File: src/rtl/pwm_pkg.sv
// Shared constants, types and the duty compare for the PWM peripheral.
package pwm_pkg;

  localparam int unsigned PWM_CNT_W        = 8;
  localparam int unsigned NUM_PINS         = 16;
  localparam int unsigned PRESCALE_DEFAULT = 13;
  localparam int unsigned PRE_CNT_W        = 8;

  typedef logic [PWM_CNT_W-1:0] pwm_cnt_t;

  localparam pwm_cnt_t DUTY_FULL = 8'hFF;

  typedef struct packed {
    logic [NUM_PINS-1:0] en_out;
    logic [NUM_PINS-1:0] en_pwm;
  } pin_cfg_t;

  // Full-scale duty is forced high so 0xFF yields a gap-free 100% output.
  function automatic logic pwm_compare(input pwm_cnt_t cnt, input pwm_cnt_t duty);
    return (duty == DUTY_FULL) || (cnt < duty);
  endfunction

endpackage

File: src/rtl/pwm_prescaler.sv
// Divides clk into one-cycle ticks, one every PRESCALE clk cycles.
module pwm_prescaler
  import pwm_pkg::*;
#(
  parameter int unsigned PRESCALE = PRESCALE_DEFAULT
) (
  input  logic clk,
  input  logic rst_n,
  output logic tick
);

  localparam logic [PRE_CNT_W-1:0] PRE_LAST = PRE_CNT_W'(PRESCALE - 1);

  logic [PRE_CNT_W-1:0] r_pre_cnt;
  logic                 w_tick;

  assign w_tick = (r_pre_cnt == PRE_LAST);

  // rst_n is active-high despite its name.
  always_ff @(posedge clk or posedge rst_n) begin
    if (rst_n) begin
      r_pre_cnt <= '0;
    end else if (w_tick) begin
      r_pre_cnt <= '0;
    end else begin
      r_pre_cnt <= r_pre_cnt + PRE_CNT_W'(1);
    end
  end

  assign tick = w_tick;

endmodule

File: src/rtl/pwm_peripheral.sv
// 16-pin output block: each pin is off, static on, or driven by a shared
// 8-bit PWM whose duty is shadowed and only updated at period boundaries.
module pwm_peripheral
  import pwm_pkg::*;
#(
  parameter int unsigned PRESCALE = PRESCALE_DEFAULT
) (
  input  logic        clk,
  input  logic        rst_n,
  input  logic [7:0]  en_reg_out_7_0,
  input  logic [7:0]  en_reg_out_15_8,
  input  logic [7:0]  en_reg_pwm_7_0,
  input  logic [7:0]  en_reg_pwm_15_8,
  input  logic [7:0]  pwm_duty_cycle,
  output logic [15:0] out,
  output logic        period_start
);

  localparam pwm_cnt_t CNT_LAST = '1;

  logic                w_tick;
  logic                w_period_end;
  logic                w_pwm_level;
  pin_cfg_t            w_cfg;
  logic [NUM_PINS-1:0] w_out_next;

  pwm_cnt_t            r_pwm_cnt;
  pwm_cnt_t            r_duty_shadow;
  logic [NUM_PINS-1:0] r_out;
  logic                r_period_start;

  pwm_prescaler #(
    .PRESCALE (PRESCALE)
  ) u_prescaler (
    .clk   (clk),
    .rst_n (rst_n),
    .tick  (w_tick)
  );

  assign w_cfg.en_out = {en_reg_out_15_8, en_reg_out_7_0};
  assign w_cfg.en_pwm = {en_reg_pwm_15_8, en_reg_pwm_7_0};

  assign w_period_end = w_tick && (r_pwm_cnt == CNT_LAST);
  assign w_pwm_level  = pwm_compare(r_pwm_cnt, r_duty_shadow);

  // Disabled -> 0, enabled static -> 1, enabled PWM -> shared level.
  assign w_out_next = w_cfg.en_out & (~w_cfg.en_pwm | {NUM_PINS{w_pwm_level}});

  // Period counter and duty shadow; a duty write only lands on the wrap tick.
  always_ff @(posedge clk or posedge rst_n) begin
    if (rst_n) begin
      r_pwm_cnt     <= '0;
      r_duty_shadow <= '0;
    end else begin
      if (w_tick) begin
        r_pwm_cnt <= r_pwm_cnt + PWM_CNT_W'(1);
      end
      if (w_period_end) begin
        r_duty_shadow <= pwm_duty_cycle;
      end
    end
  end

  always_ff @(posedge clk or posedge rst_n) begin
    if (rst_n) begin
      r_out          <= '0;
      r_period_start <= 1'b0;
    end else begin
      r_out          <= w_out_next;
      r_period_start <= w_period_end;
    end
  end

  assign out          = r_out;
  assign period_start = r_period_start;

endmodule
File: config.mk
export PLATFORM = asap7
export DESIGN_NAME = pwm_peripheral
export DESIGN_NICKNAME = d
export VERILOG_FILES = /design/src/rtl/pwm_pkg.sv /design/src/rtl/pwm_prescaler.sv /design/src/rtl/pwm_peripheral.sv
export SDC_FILE = /design/constraint.sdc
export NUM_CORES = 1
export LEC_CHECK = 0
export ABC_AREA = 1
export BUFFER_PORTS_ARGS = -buffer_cell BUFx4_ASAP7_75t_R
export CELL_PAD_IN_SITES_DETAIL_PLACEMENT = 1
export CELL_PAD_IN_SITES_GLOBAL_PLACEMENT = 1
export CORE_MARGIN = 1.2
export CORE_UTILIZATION = 47
export CORNER = TC
export DETAILED_ROUTE_END_ITERATION = 10
export MAX_ROUTING_LAYER = M5
export PLACE_DENSITY_LB_ADDON = 0.1
export SYNTH_ARGS = -nofsm -noshare
export SYNTH_HDL_FRONTEND = slang
export SYNTH_HIERARCHICAL = 1
export SYNTH_MINIMUM_KEEP_SIZE = 0
export SYNTH_SLANG_ARGS = --single-unit
File: constraint.sdc
# times in ps, capacitances in fF
create_clock -name clk -period 580 [get_ports clk]
set_clock_uncertainty 15 [all_clocks]
set_input_delay 0 -clock clk [delete_from_list [all_inputs] [get_ports clk]]
set_output_delay 0 -clock clk [all_outputs]
set_load 1 [all_outputs]
==> out/metrics.cfg, run 1 <==
[placement]
gp_congestion = 0.595
dp_hpwl_um = 489
dp_cells = 373
dp_slack_ps = 236
numPortBuffers = 58

[floorplanning]
num_rows = 30
start_util_pct = 49.4
die_y_um = 10.8
io_pins = 59
die_width_um = 10.8

[synthesis]
ys_types = 25
synthTopCellsByCount = 55 x INVx1, 41 x DFFASRHQNx1, 21 x AOI21x1, 16 x NAND2x1, 13 x NOR2x1
syn_area_per_cell_um2 = 0.151
ys_seq_area_share_pct = 46.4
synth_most_common_cell = INVx1
syn_inst = 221
synth-seq-cells = 41
synth_top_cells_by_area = DFFASRHQNx1 46%, AOI21x1 7.3%, INVx1 7.2%, NAND3x1 5.8%, NAND2x1 4.2%
yosys.area.top_type = DFFASRHQNx1
async_reset_ff_share_pct = 100
yosysTopAreaCellShare_pct = 46.4
synth_area_um2 = 33.5
synth-main-ff-cell = DFFASRHQNx1
yosys_warnings = 33

[run_status]
status = aborted with a tool error
failing_step = 5_1_grt
firstError = [ERROR DPL-0033] detailed placement checks failed during check placement.

[cts]
htree_levels = 2
cts_setup_buffers = 0
clockBufferDepth = 2
cts.sinks = 41
cts_buffers = 5
post_cts_resized = 0
cts_root_buf = BUFx2

[grt]
grt_max_degree = 34

-- per-stage QoR --
stage / area [µm²] / hold slack (ps)
detailed placement: 42.1 / 4.09
global placement: 42.1 / 3.87
floorplan: 35.2 / -19.4
CTS: 50.4 / -37.6
-- kinds of logic after synthesis --
family                     synth area share (%)
AOI/OAI and AO/OA                          11.3
xor gates and xnor gates                   7.84
adders and majority gates                  1.18
buffers and inverters                      9.93
DFF                                        46.4
other                                     0.261
and+or+nand+nor                            23.1
-- what timing repair did --
action | 4_1_cts
endpoints found under the setup margin | 0
hold endpoints to repair | 65
hold buffers | 104
==> run 2: changes to the inputs <==
Settings changed: CELL_PAD_IN_SITES_DETAIL_PLACEMENT 1 to not set, CELL_PAD_IN_SITES_GLOBAL_PLACEMENT 1 to not set, CORE_UTILIZATION 47 to 35, MAX_ROUTING_LAYER M5 to not set, PLACE_DENSITY_LB_ADDON 0.1 to 0.15.
==> run 2 against run 1 <==
  * The flow now finishes without violations
  * Synthesized cell count unchanged
  * Synthesized area unchanged
==> out/metrics.cfg, run 2 <==
[timing]
rsz0062_at_grt = no
final_hold_viol_count = 0
final_period_minus_worst_setup_slack_ps = 359
finalSetupTns_ps = 0
max_freq_ghz = 2.79
tightestPinTransition_ps = 180
relSlewSlack_pct = 43.7
maxSlewViolCount = 0
fin_crit_sh_pct = 61.9
fin_ws_ps = 221
setup_viol = 0

[min_path]
hold_path_class = input port to flip-flop
hold_path.startpoint = pwm_duty_cycle[5]

[grt]
grt_pass1_wl_um = 1110
gr-total-overflow = 0
grt_pass1_vias = 2545
grt_max_degree = 34
grt_usage_pct = 5.72

[final_layout]
largest_reg_flops = 16
fin_cells = 547
nFillCells = 454
finish.utilization_pct = 59.6
final_nets = 518
antenna_cells = 0
final_cell_mix = 161 x BUFx2, 58 x BUFx4, 55 x INVx1, 41 x DFFASRHQNx1, 41 x TIEHIx1
drive_gt1_share_pct = 54.1
area_growth_pct = 63.6
layout_commonest_cell = BUFx2

[synthesis]
synthTopCellsByCount = 55 x INVx1, 41 x DFFASRHQNx1, 21 x AOI21x1, 16 x NAND2x1, 13 x NOR2x1
syn_inst = 221
ys_types = 25
ys_seq_area_share_pct = 46.4
synth_top_cells_by_area = DFFASRHQNx1 46%, AOI21x1 7.3%, INVx1 7.2%, NAND3x1 5.8%, NAND2x1 4.2%
synth-seq-cells = 41
synth_most_common_cell = INVx1
syn_area_per_cell_um2 = 0.151
yosysTopAreaCellShare_pct = 46.4
synth_area_um2 = 33.5
synth-main-ff-cell = DFFASRHQNx1
yosys.area.top_type = DFFASRHQNx1
yosys_warnings = 33
async_reset_ff_share_pct = 100

[pwr]
finalPower_mw = 0.146
ir_drop_mv = 1.06
p_leak_nw = 43.1
p_per_area_nw_per_um2 = 2660

[placement]
dp_cells = 383
numPortBuffers = 58
dp_slack_ps = 237
gp_congestion = 0.536
dp_hpwl_um = 443

[setup_path]
endpoint_kind = flip-flop
cp-start-kind = flip-flop
critPathKind = flip-flop to flip-flop
path_max_fanout = 16
r2r-start = r_pwm_cnt[6]
startpoint = r_pwm_cnt[6]
cp.arrival_ps = 400
crit_required_ps = 621

[floorplanning]
dieArea_um2 = 148
start_util_pct = 36.4
num_rows = 35
die_width_um = 12.2
die_y_um = 12.2
core_area_um2 = 91.9
io_pins = 59

[run_status]
status = complete, no violations

[flow_run]
maxCapViolCount = 0

[cts]
cts_root_buf = BUFx2
cts_tree = done
clk_latency_ps = 56
cts.sinks = 41
cts_buffers = 5
htree_levels = 2
clockBufferDepth = 2
path_clk_slew_ps = 42

[routing]
first_iter_violations = 13
first_pass_iters = 2
via_count = 2698
ant_nets = 0
wl_per_cell_um = 1.35
drc = 0
wl_um = 738
vias_per_cell = 4.93

[run 2: cells by family (layout without fill, tap and decap cells)]
kind of cell    Yosys count  count (layout)  share of synthesized area [%]
compound gates           33              33                           11.3
xor+xnor                 16              16                           7.84
fa+ha+maj                 3               3                           1.18
buf+inv                  62             279                           9.93
flops                    41              41                           46.4
other cells               2              41                          0.261
simple gates             64              64                           23.1
[run 2: worst paths after layout]
path,slack (ps),to,depth (start not counted)
max in group asynchronous,499,out[11],6
worst min register to register,48,u_prescaler/r_pre_cnt[5],1
min in group asynchronous,3,u_prescaler/r_pre_cnt[4],6
worst max register to register,221,out[12],9
worst min-delay path,2,r_duty_shadow[5],6
worst max-delay path,221,out[12],9
[run 2: critical path, stage by stage (launching register included)]
cell and delay [ps]:
DFFASRHQNx1 91, XNOR2x1 35, NAND2x1 17, NOR2x1 16
OAI21x1 13, AOI21x1 80, AOI21x1 24, BUFx2 26
BUFx2 18, BUFx2 18
[run 2: power breakdown]
part,internal [mW],total [mW],switching (mW)
clock network,0.0181,0.0482,0.0301
registers,0.0618,0.0623,0.000481
logic,0.0226,0.0353,0.0127
[run 2: layout make-up]
class | count | area (µm²) | share of cell area, %
clock buffers | 6 | 0.569 | 1.04
inverters | 56 | 2.51 | 4.58
well taps | 70 | 2.04 | 3.73
multi-input cells | 116 | 14.5 | 26.5
flip-flops and latches | 41 | 15.5 | 28.4
repair buffers | 215 | 17.4 | 31.8
tie cells | 41 | 1.79 | 3.28
clock inverters | 2 | 0.394 | 0.719
[run 2: what timing repair did]
item / CTS / global route
hold buffers: 101 / 55
hold endpoints to repair: 65 / 11
setup buffers: 0 / 0
gates resized for setup: 0 / 0
[run 2: through the flow]
step | area [µm²] | hold WS [ps]
global route | 54.7 | 0.508
CTS | 50.7 | -40.9
finish | 54.7 | 1.82
detailed placement | 42.4 | 4.08
global placement | 42.4 | 3.74
floorplan | 35.2 | -19.4
[run 2: metal layers]
metal / routed length, µm / share of wire [%] / GRT usage (%) / vias up
M3: 378 / 51 / 11.9 / 136
M4: 85 / 12 / 3.65 / 30
M7: 0 / 0 / 0 / -
M1: - / - / - / 1116
M6: 0 / 0 / 0 / 0
M5: 30 / 4.1 / 1.89 / 0
M2: 243 / 33 / 10.6 / 1416
Note: power is estimated with default switching activity, not from simulation.
